===== src/rtl/cpu_types_pkg.sv =====
// Shared core types: pipeline latch controller state encoding and flush depth.
package cpu_types_pkg;

   typedef enum logic [1:0] {
      RUN     = 2'd0,
      MEMWAIT = 2'd1,
      HALTED  = 2'd2
   } plctrl_state_t;

   // Latches squashed by a redirect: fd, dx, xm.
   localparam int PLCTRL_FLUSH_DEPTH = 3;

endpackage


===== src/rtl/plc_sat_counter.sv =====
// CNT_W-wide event counter that sticks at all-ones; synchronous active-high reset.
module plc_sat_counter #(
   parameter int CNT_W = 32
) (
   input  logic             CLK,
   input  logic             RST,
   input  logic             inc_i,
   output logic [CNT_W-1:0] count_o
);

   logic [CNT_W-1:0] count_q, count_d;

   always_comb begin
      count_d = count_q;
      if (inc_i && (count_q != {CNT_W{1'b1}}))
         count_d = count_q + {{(CNT_W-1){1'b0}}, 1'b1};
   end

   always_ff @(posedge CLK) begin
      if (RST) count_q <= '0;
      else     count_q <= count_d;
   end

   assign count_o = count_q;

endmodule


===== src/rtl/pipeline_latch_ctrl.sv =====
// Pipeline latch enable/flush controller; holds across D-cache misses and defers redirects.
// Optional performance counters enabled by defining PIPE_PERF_EN.
//
// state   | meaning
// RUN     | pipeline advancing normally (subject to hazards)
// MEMWAIT | stalled on an outstanding data-cache access
// HALTED  | halt retired; everything frozen until RST
module pipeline_latch_ctrl
   import cpu_types_pkg::*;
#(
   parameter int CNT_W = 32
) (
   input  logic CLK,
   input  logic RST,
   input  logic freeze,
   input  logic threeInstrFlush,
   input  logic ihit,
   input  logic dhit,
   input  logic dmemREN,
   input  logic dmemWEN,
   input  logic halt_in,
   output logic pc_en,
   output logic fd_en,
   output logic dx_en,
   output logic xm_en,
   output logic mw_en,
   output logic fd_flush,
   output logic dx_flush,
   output logic xm_flush,
   output logic mw_flush,
   output logic halt,
   output logic pend_flush
`ifdef PIPE_PERF_EN
   ,
   output logic [CNT_W-1:0] stall_cycles,
   output logic [CNT_W-1:0] flush_count,
   output logic [CNT_W-1:0] freeze_count
`endif
);

   plctrl_state_t state_q, state_d;
   logic pend_flush_q, pend_flush_d;
   logic halt_q, halt_d;
   logic dbusy, flush_req, flush_act, freeze_act;
   logic [PLCTRL_FLUSH_DEPTH-1:0] flush_v;

   assign dbusy     = (dmemREN | dmemWEN) & ~dhit;
   assign flush_req = threeInstrFlush | pend_flush_q;

   always_ff @(posedge CLK) begin
      if (RST) begin
         state_q      <= RUN;
         pend_flush_q <= 1'b0;
         halt_q       <= 1'b0;
      end else begin
         state_q      <= state_d;
         pend_flush_q <= pend_flush_d;
         halt_q       <= halt_d;
      end
   end

   always_comb begin
      state_d      = state_q;
      pend_flush_d = pend_flush_q;
      if (state_q != HALTED) begin
         if (dbusy) begin
            state_d = MEMWAIT;
            if (threeInstrFlush) pend_flush_d = 1'b1;
         end else begin
            state_d = RUN;
            if (flush_req) pend_flush_d = 1'b0;
            if (halt_in && mw_en) state_d = HALTED;
         end
      end
      halt_d = (state_d == HALTED);
   end

   // Priority: dbusy > flush_req > freeze > ~ihit > advance.
   always_comb begin
      pc_en      = 1'b0;
      fd_en      = 1'b0;
      dx_en      = 1'b0;
      xm_en      = 1'b0;
      mw_en      = 1'b0;
      flush_v    = '0;
      mw_flush   = 1'b0;
      flush_act  = 1'b0;
      freeze_act = 1'b0;
      if (!RST && (state_q != HALTED) && !dbusy) begin
         dx_en = 1'b1;
         xm_en = 1'b1;
         mw_en = 1'b1;
         if (flush_req) begin
            pc_en     = 1'b1;
            fd_en     = 1'b1;
            flush_v   = '1;
            flush_act = 1'b1;
         end else if (freeze) begin
            flush_v    = 3'b010;
            freeze_act = 1'b1;
         end else if (!ihit) begin
            fd_en   = 1'b1;
            flush_v = 3'b100;
         end else begin
            pc_en = 1'b1;
            fd_en = 1'b1;
         end
      end
   end

   assign fd_flush   = flush_v[2];
   assign dx_flush   = flush_v[1];
   assign xm_flush   = flush_v[0];
   assign halt       = halt_q;
   assign pend_flush = pend_flush_q;

`ifdef PIPE_PERF_EN
   logic stall_inc;
   assign stall_inc = !RST && (state_q != HALTED) && !pc_en;

   plc_sat_counter #(.CNT_W(CNT_W)) u_stall_cnt (
      .CLK(CLK), .RST(RST), .inc_i(stall_inc), .count_o(stall_cycles)
   );
   plc_sat_counter #(.CNT_W(CNT_W)) u_flush_cnt (
      .CLK(CLK), .RST(RST), .inc_i(flush_act), .count_o(flush_count)
   );
   plc_sat_counter #(.CNT_W(CNT_W)) u_freeze_cnt (
      .CLK(CLK), .RST(RST), .inc_i(freeze_act), .count_o(freeze_count)
   );
`else
   logic unused_perf;
   assign unused_perf = flush_act ^ freeze_act;
   if (CNT_W < 1) begin : g_cnt_w_invalid
   end
`endif

endmodule

===== config.mk =====
export PLATFORM = ihp-sg13g2
export DESIGN_NAME = pipeline_latch_ctrl
export DESIGN_NICKNAME = d
export VERILOG_FILES = /design/src/rtl/cpu_types_pkg.sv /design/src/rtl/plc_sat_counter.sv /design/src/rtl/pipeline_latch_ctrl.sv
export SDC_FILE = /design/constraint.sdc
export NUM_CORES = 1
export LEC_CHECK = 0
export BUFFER_PORTS_ARGS = -buffer_cell sg13g2_buf_2
export CORE_AREA = 20 20 83 86
export CTS_CLUSTER_SIZE = 7
export DETAILED_ROUTE_END_ITERATION = 16
export DIE_AREA = 0 0 103 106
export PLACE_DENSITY = 0.32
export SLEW_MARGIN = 20
export SYNTH_ARGS = -nofsm -noshare
export SYNTH_HDL_FRONTEND = slang
export SYNTH_HIERARCHICAL = 1
export SYNTH_SLANG_ARGS = --single-unit

===== constraint.sdc =====
create_clock -name CLK -period 0.8 [get_ports CLK]
set_input_delay 0.08 -clock CLK [delete_from_list [all_inputs] [get_ports CLK]]
set_output_delay 0.08 -clock CLK [all_outputs]
set_load 0.03 [all_outputs]

=== Word level (Yosys, flattened, before mapping) ===
Index checks and enable logic that the tools add are counted.

* Equality and inequality tests: 3
* Reduce and logical (&&, ||, !) cells: 7
* Add/sub/neg operators: 0
* Shifts and indexed selects: 0
* Magnitude comparators: 0
* Muxes and demuxes: 18
* Bitwise operators: 4
* Div/mod/pow operators: 0
* Multipliers: 0

{| class="wikitable"
|+ Operator list
! operator !! number
|-
| 3-bit two-way mux || 4
|-
| 1-bit two-way mux || 11
|-
| 2-bit two-way mux || 3
|-
| 2-bit inequality test (second input constant) || 2
|-
| 1-bit logical AND || 3
|-
| 3-bit AND reduction || 1
|-
| 2-bit equality test (second input constant) || 1
|-
| 1-bit logical NOT || 2
|-
| 1-bit bitwise OR || 2
|-
| 2-bit nonzero test || 1
|-
| 1-bit AND || 1
|-
| 1-bit NOT || 1
|}

* Bits in read-only memories: 0
* Bits in registers: 4
* Input port bits: 9
* Output and inout port bits: 11
* RAM bits: 0
* Memories: 0
* Word-level logic and storage cells: 35
* Latch bits: 0

=== Depth between registers and ports, before layout ===
Gate-level depths: netlist (run 1).

* Word-level depth: 10
* Depth in mapped cells: 3
* Mapped depth without buffers: 3

=== Worst setup path before layout (run 1) ===
OpenSTA, ideal clock, no wires.

* Path type: register to output
* Start: reg state_q[1]
* End: out xm_flush
* Path slack: -0.445 ns
* Data arrival time: 1.165 ns
* Path buffers: 0
* Stages on the path, launching flop included: 3
* Cell sequence: dfrbpq_1 a221oi_1 nor2b_1

* Longest elaborated chain between the ends: 4

{| class="wikitable"
|+ RTL lines
! what !! line !! source
|-
| start: declaration || pipeline_latch_ctrl.sv:41 || <nowiki>plctrl_state_t state_q, state_d;</nowiki>
|-
| start signal: assignment || pipeline_latch_ctrl.sv:56 || <nowiki>state_q <= state_d;</nowiki>
|-
| 2-bit inequality test || pipeline_latch_ctrl.sv:89 || <nowiki>if (!RST && (state_q != HALTED) && !dbusy) begin</nowiki>
|-
| 1-bit logical AND (2 in a row) || pipeline_latch_ctrl.sv:89 ||
|-
| 3-bit two-way mux || pipeline_latch_ctrl.sv:89 ||
|-
| end: declaration || pipeline_latch_ctrl.sv:29 || <nowiki>output logic xm_flush,</nowiki>
|}

Every way passes these cells.

=== Final worst setup path (run 1) ===
* Start: reg state_q[0]
* End: out xm_flush

The elaborated chain is that of the path after synthesis.

==> impl_results.md, run 1 <==
* Count of different cell masters after synthesis at 15
* Worst-skew pair later-pin latency at 0.14 ns
* Logic pwr share at 31.8%
* Sequential Power Share at 42.8%
* Status: finished with violations
* Fmax at 1100 MHz
* Worst-path clk slew at 0.03 ns
* Failing checks: setup timing
* Port Buffers at 18
* Final Worst Setup Slack at -0.112 ns
* Vias in the first global route at 310
* Fill cells at 285
* Switching Share at 26.6%
* Ant diodes at 0
* Vias/cell at 4.44
* Crit path max fanout at 6
* Tot GR Track Use at 1.70%
* CORE AREA at 0.00377 sq mm
* Die W at 103 microns
* Post-Syn Instances at 33
* Routed WL at 1200 microns
* Top post-synthesis cells by count: 5 x inv_1, 4 x and2_1
* Clk buf depth at 2
* Crit path capture type: output pin
* Worst Hold Launch: RST
* Placed inst area at 608 sq um
* Clk sink count at 3
* DRT iter0 DRCs at 3
* Post-layout instance area at 738 sq um
* Yosys synthesis warning count at 3
* Placed cells at 56
* Synthesized cell area at 394 sq um
* Synth top area share at 37.3%
* Clock period minus worst slack at 0.912 ns
* Root buffer cell: buf_2
* Share of layout cells above drive strength 1 at 47.5%
* Leakage at 193 nW
* RSZ-0062 raised after global routing: true
* Row cnt at 16
* Synth area leaders: dfrbpq_1 37%, and2_1 9.2%, a221oi_1 7.4%, inv_1 6.9%, o21ai_1 6.9%
* Setup Slack @ Placement at -0.0249 ns
* Worst-margin pin slew at 0.193 ns
* Worst setup SP type: flop
* Crit-path cells: inv_1 -> a221oi_1 -> buf_2 -> nor2b_2 -> buf_8
* VDD IR max at 4.63 mV
* Num tapcells at 0
* First-pass GRT wire length at 1840 microns
* Final core occ at 19.6%
* GPL Wtd Cong at 0.509
* Int Pwr at 375 uW
* Slowest CP cell: dfrbpq_1
* Non-filler cells, final at 61
* Nets at 71
* WS Path Type: reg2out
* Worst slew margin at 92.3%
* # setup viols final at 8
* I/O pin count at 20
* Worst hold path cell count at 2
* Hold_ws at 0.0816 ns
* Critical Path RT at 0.72 ns
* R2r setup slk at 0.12 ns
* Crit Reg-Reg Startpoint: state_q[0]
* Power Dens Cells at 693 mW/mm^2
* Grt ovf at 0
* Largest net degree at the start of global routing at 7
* Total die area at 0.0109 sq mm
* H-tree depth at 1
* R2r endpoint: pend_flush
* CTS Buf Count at 3
* Grt Metal2 use at 3.86%
* Max-fanout violation count at 0
* Max Slew Vio Count at 0
* Initial antenna violation count at 0
* Final hold violation count at 0
* Metal3 usage at 3.03%
* DRC at 0
* Metal4 Track Usage GR at 0%
* Initial Utilization at 10.4%
* Clock power share at 25.4%
* Net Switching at 136 uW
* Hold-critical path endpoint: state_q[1]
* Most common cell in the netlist: inv_1
* Post-CTS Hold Buffers at 0
* Detailed-route wire length per cell at 19.7 microns
* Clock skew at 0.00461 ns
* Area growth, synth to finish at 87.6%
* Worst R2R Path Depth at 3
* DR pass1 iterations at 3
* Via count at 271
* GR peak layer: Metal2
* Max incr delay on CP at 0.18 ns
* Period Utilization, post-route at 114%
* Die extent in y at 106 microns
* Dpl hpwl at 1040 microns
* Antenna-violating nets left at 0
* Register area share after synthesis at 37.3%
* Synth Register Bits at 3
* Average size of a mapped cell at 11.9 sq um
* Max Cap Viol at 0
* CP arrival at 0.83 ns
* Area leader, netlist: dfrbpq_1
* Worst min path class: in2reg
* Ys flop type: dfrbpq_1
* TritonCTS clock tree: built
## worst max-delay path by stage
stage | from | to | depth (start not counted)
5_1_grt | state_q[0] | dx_en | 5
4_1_cts | state_q[0] | xm_flush | 5
6_report | state_q[0] | xm_flush | 5
3_5_place_dp | dmemREN | xm_flush | 6
2_1_floorplan | state_q[1] | xm_flush | 2
3_3_place_gp | dmemREN | xm_flush | 6
## cells in the final DEF, fill, tap and decap left out
master     n
buf_2     15
inv_1      6
buf_8      5
buf_1      5
and2_2     4
nand2_1    3
o21ai_1    3
buf_4      3
tiehi      3
a221oi_1   2
nor2_1     2
nand2b_1   2
dfrbpq_1   2
or2_1      1
nor2b_2    1
a21oi_1    1
nor3_1     1
tielo      1
dfrbpq_2   1
## routing by layer
metal   vias up  part of all wire [%]  wire (microns)
Metal4        0                     0               0
Metal3        0                    51             615
Metal1      154                     -               -
Metal5        -                     0               0
Metal2      117                    49             587
## logic make-up (layout without fill, tap and decap cells)
group	after synthesis	in the layout	synth area share (%)
flip-flops	3	3	37.3
buffers and inverters	8	34	12.4
AND/OR/NAND/NOR	14	14	30.0
other	2	4	3.69
AO/OA/AOI/OAI	6	6	16.6
## metrics by stage
step	total power, mW	setup TNS [ns]
2_1_floorplan	0.298	-2.23
3_3_place_gp	0.353	-0.125
3_5_place_dp	0.353	-0.157
4_1_cts	0.516	-0.913
5_1_grt	0.542	-1.64
6_report	0.512	-0.810
## flip-flops by register name, summed over array words and instances (netlist names)
name and cells:
pend_flush 1, state_q 2
## final cells by class
type	instances	area, sq um	area share [%]
clock buffer	3	27.2	3.69
sequential	3	149	20.1
timing repair buffer	25	307	41.5
inverter	5	27.2	3.69
multi-input combinational	20	194	26.3
clock inverter	1	5.44	0.737
tie	4	29.0	3.93
## power by group through the flow
stage                     sequential, mW  clock (mW)  combinational, mW
after floorplan                    0.227           0             0.0713
after global placement             0.221           0              0.132
after detailed placement           0.221           0              0.131
after CTS                          0.219       0.131              0.166
after global routing               0.220       0.146              0.176
final                              0.219       0.130              0.163
## critical path, delay by kind of cell (launching register included)
family / cells / cell delay (ns)
buffers and inverters: 3 / 0.25
AOI/OAI and AO/OA: 1 / 0.13
DFF: 1 / 0.18
and+or+nand+nor: 1 / 0.13
## what timing repair did
item / 4_1_cts / 5_1_grt
gates resized for setup: 14 / 0
setup buffers: 1 / 0
pin swaps: 2 / 1
endpoints found under the hold margin: 0 / 0
endpoints found under the setup margin: 8 / 8
Note: power is estimated with default switching activity, not from simulation.
==> inputs of run 2 (changes only) <==
Settings changed: BUFFER_PORTS_ARGS -buffer_cell sg13g2_buf_2 to -buffer_cell sg13g2_buf_4, CORE_AREA 20 20 83 86 to 18 18 81 84, DIE_AREA 0 0 103 106 to 0 0 99 102.
==> impl_results.md, run 2 (same netlist as run 1, synthesis figures left out) <==
* Int Pwr at 392 uW
* Area growth, synth to finish at 104%
* DRT iter0 DRCs at 10
* Max FFs per register at 2
* Max-fanout violation count at 0
* First-pass GRT wire length at 1930 microns
* Largest net degree at the start of global routing at 8
* Hold_ws at 0.0807 ns
* Crit Reg-Reg Startpoint: state_q[0]
* Top reg by flops: state_q
* DR pass1 iterations at 2
* Worst setup SP type: flop
* Fmax at 1060 MHz
* Final core occ at 20.0%
* Failing checks: setup timing
* Initial Utilization at 9.82%
* R2r endpoint: pend_flush
* Routed WL at 1220 microns
* H-tree depth at 1
* Setup TNS at -0.976 ns
* Clock power share at 24.2%
* Max Slew Vio Count at 0
* Logic pwr share at 34.1%
* Post-layout instance area at 802 sq um
* Slowest CP cell: dfrbpq_2
* Worst hold path cell count at 2
* Clk buf depth at 2
* Via count at 260
* CP startpoint: state_q[0]
* Placed inst area at 691 sq um
* R2r setup slk at 0.11 ns
* TritonCTS clock tree: built
* Crit path capture type: output pin
* Antenna-violating nets left at 0
* Grt ovf at 0
* Num tapcells at 0
* Ant diodes at 0
* CTS Buf Count at 3
* Power Dens Cells at 658 mW/mm^2
* # setup viols final at 8
* Nets at 70
* Vias in the first global route at 286
* Period Utilization, post-route at 117%
* CP arrival at 0.86 ns
* Final hold violation count at 0
* Vias/cell at 4.33
* Initial antenna violation count at 0
* Critical path depth at 5
* Detailed-route wire length per cell at 20.3 microns
* Share of layout cells above drive strength 1 at 50.0%
* Final Worst Setup Slack at -0.140 ns
* Critical Path End: xm_flush
* Leakage at 205 nW
* Max Cap Viol at 0
* Sequential Power Share at 41.7%
* Worst R2R Path Depth at 3
* Critical Path RT at 0.72 ns
* Port Buffers at 18
* Switching Share at 25.7%
* Clk sink count at 3
* Net Switching at 136 uW
* Crit path max fanout at 7
* RSZ-0062 raised after global routing: true
* Worst path bufs/invs at 3
* Die W at 99 microns
* Status: finished with violations
* Total die area at 0.0101 sq mm
* Clock skew at 0.00587 ns
* Row cnt at 17
* Commonest non-fill, non-tap cells in the layout: 13 x buf_4, 6 x buf_8, 5 x inv_1, 5 x buf_1, 4 x and2_2
* Die extent in y at 102 microns
* Post-CTS Hold Buffers at 0
* Worst min path class: in2reg
* Root buffer cell: buf_2
* Worst-path clk slew at 0.03 ns
* Crit path max-delay family: buffers and inverters
* Most common cell after layout, fill and taps aside: buf_4
* DRC at 0
* Fill cells at 301
* WS Path Type: reg2out
* Worst slew margin at 91.2%
* CORE AREA at 0.00401 sq mm
* VDD IR max at 2.20 mV
* GPL Wtd Cong at 0.444
* Max incr delay on CP at 0.19 ns
* Crit-path cells: inv_2 -> a221oi_1 -> buf_4 -> nor2b_2 -> buf_8
* Worst-margin pin slew at 0.220 ns
* Tot GR Track Use at 1.89%
* Worst-skew pair later-pin latency at 0.14 ns
* Clock period minus worst slack at 0.940 ns
* I/O pin count at 20
==> run 2: power by group through the flow <==
stage                     Clock, mW  Sequential [mW]  Combinational, mW
after global routing          0.146            0.221              0.194
after CTS                     0.131            0.219              0.182
after detailed placement          0            0.221              0.154
after global placement            0            0.221              0.155
after floorplan                   0            0.227             0.0713
final                         0.128            0.220              0.180
==> run 2: area by class of cell <==
class / count / area (sq um) / area share (%)
Inverter: 5 / 29.0 / 3.62
Timing Repair Buffer: 24 / 367 / 45.7
Tie cell: 4 / 29.0 / 3.62
Clock inverter: 1 / 5.44 / 0.679
Sequential cell: 3 / 151 / 18.8
Clock buffer: 3 / 27.2 / 3.39
Multi-Input combinational cell: 20 / 194 / 24.2
==> run 2: worst min-delay path by stage <==
stage                     from         end  slack, ns
after CTS                  RST  state_q[1]       0.08
after global routing       RST  state_q[0]       0.08
final                      RST  state_q[1]       0.08
after floorplan            RST  state_q[1]       0.13
after global placement     RST  state_q[1]       0.23
after detailed placement   RST  state_q[1]       0.23
==> run 2: metal layers <==
layer   GRT usage, %  part of all wire, %  vias up  routed length, microns
Metal1             -                    -      154                       -
Metal2          4.94                   60      106                     732
Metal3          2.82                   40        0                     484
Metal4             0                    0        0                       0
Metal5             0                    0        -                       0
==> run 2: what timing repair did <==
item	4_1_cts	5_1_grt
endpoints found under the setup margin	8	8
resized for setup	7	2
setup buffers	2	0
cloned	0	0
pin swaps	2	3
==> run 2: per-stage QoR <==
step	setup WS (ns)	std cells	total power [mW]
final	-0.140	60	0.528
after global routing	-0.219	60	0.561
after detailed placement	-0.0535	54	0.375
after floorplan	-0.345	35	0.298
after CTS	-0.150	60	0.532
after global placement	-0.0578	54	0.375
==> inputs of run 3 (changes only) <==
Settings changed: CELL_PAD_IN_SITES_DETAIL_PLACEMENT set to 0, CELL_PAD_IN_SITES_GLOBAL_PLACEMENT set to 1, PLACE_DENSITY 0.32 to 0.41.
==> impl_results.md, run 3 (same netlist as run 1, synthesis figures left out) <==
* Top reg by flops: state_q
* Clk buf depth at 2
* Post-CTS Hold Buffers at 0
* Worst-path clk slew at 0.03 ns
* Initial antenna violation count at 0
* Antenna-violating nets left at 0
* # Post-CTS Setup Buffers at 0
* DR pass1 iterations at 3
* Clock period minus worst slack at 0.922 ns
* Nets at 68
* Status: finished with violations
* GPL Wtd Cong at 0.449
* Commonest non-fill, non-tap cells in the layout: 13 x buf_4, 5 x inv_1, 5 x buf_2, 5 x buf_8, 4 x and2_2
* Placed inst area at 691 sq um
* Initial Utilization at 9.82%
* DRC at 0
* Failing checks: setup timing
* Root buffer cell: buf_2
* Placed cells at 54
* # setup viols final at 8
* TritonCTS clock tree: built
* Worst-margin pin slew at 0.208 ns
* Clock skew at 0.00316 ns
* Footprint of the multi-input gates at 194 sq um
* Largest net degree at the start of global routing at 7
* Area growth, synth to finish at 96.3%
* Dpl hpwl at 1040 microns
* Die W at 99 microns
* Max Slew Vio Count at 0
* Row cnt at 17
* Grt ovf at 0
* Crit path capture type: output pin
* Tot GR Track Use at 1.88%
* Ant diodes at 0
* Clk sink count at 3
* Die extent in y at 102 microns
* Crit path max fanout at 6
* Final core occ at 19.3%
* Post-layout instance area at 773 sq um
* Setup Slack @ Placement at -0.0224 ns
* Total die area at 0.0101 sq mm
* Num tapcells at 0
* Critical Path RT at 0.72 ns
* Worst setup SP type: flop
* Max FFs per register at 2
* Period Utilization, post-route at 115%
* CORE AREA at 0.00401 sq mm
* Non-filler cells, final at 58
* Share of layout cells above drive strength 1 at 51.7%
* Vias in the first global route at 278
* Leakage at 207 nW
* Final Worst Setup Slack at -0.122 ns
* Detailed-route wire length per cell at 20.4 microns
* H-tree depth at 1
* Fill cells at 302
* Setup TNS at -0.828 ns
* VDD IR max at 2.43 mV
* Sequential cell area at 149 sq um
* Vias/cell at 4.28
* Power Dens Cells at 669 mW/mm^2
* CTS Buf Count at 3
* Most common cell after layout, fill and taps aside: buf_4
* Max Cap Viol at 0
* Hold_ws at 0.0875 ns
* Port Buffers at 18
* WS Path Type: reg2out
* Routed WL at 1180 microns
* Final hold violation count at 0
* DRT iter0 DRCs at 1
* I/O pin count at 20
* Max-fanout violation count at 0
* Worst-skew pair later-pin latency at 0.14 ns
* Worst min path class: in2reg
* Fmax at 1080 MHz
* Via count at 248
* Worst slew margin at 91.7%
* CP arrival at 0.84 ns
* First-pass GRT wire length at 1930 microns
* Power, Total at 517 uW
* RSZ-0062 raised after global routing: true
[run 3: cell count changes in the layout (fill, tap and decap cells not counted), sizes merged]
| cell | previous run | this run |
|---|---|---|
| buf | 27 | 25 |
[run 3: cell type report]
type / count / area share (%)
Clock buffer: 3 / 3.52
Clock inverter: 1 / 0.704
Inverter: 5 / 3.76
Multi-Input combinational cell: 20 / 25.1
Sequential cell: 3 / 19.2
Tie cell: 4 / 3.76
Timing Repair Buffer: 22 / 43.9
[run 3: critical path, stage by stage, from the launching register on]
cell and delay (ns):
dfrbpq_1 0.19, inv_2 0.03, a221oi_1 0.13, buf_2 0.14, nor2b_2 0.13, buf_8 0.09
[run 3: final timing paths]
kind	startpoint	endpoint	slack, ns	depth (start not counted)
worst max register to register	state_q[0]	pend_flush	0.16	3
worst min-delay path	RST	state_q[1]	0.09	2
worst max-delay path	state_q[0]	xm_flush	-0.12	5
worst min register to register	pend_flush	pend_flush	0.32	2
[run 3: what timing repair did]
| action | CTS | global route |
|---|---|---|
| setup endpoints to repair | 8 | 8 |
| cloned | 0 | 0 |
| pin swaps | 1 | 1 |
| gates resized for setup | 6 | 1 |
[run 3: where the power goes]
part / internal [mW] / switching (mW)
clock network: 0.0768 / 0.0487
registers: 0.216 / 0.00437
logic: 0.0918 / 0.0792
total: 0.384 / 0.132
[run 3: metal layers]
metal,wire [microns],vias up,track usage [%]
Metal4,0,0,0
Metal1,-,149,-
Metal5,0,-,0
Metal3,489,0,2.82
Metal2,693,99,4.89
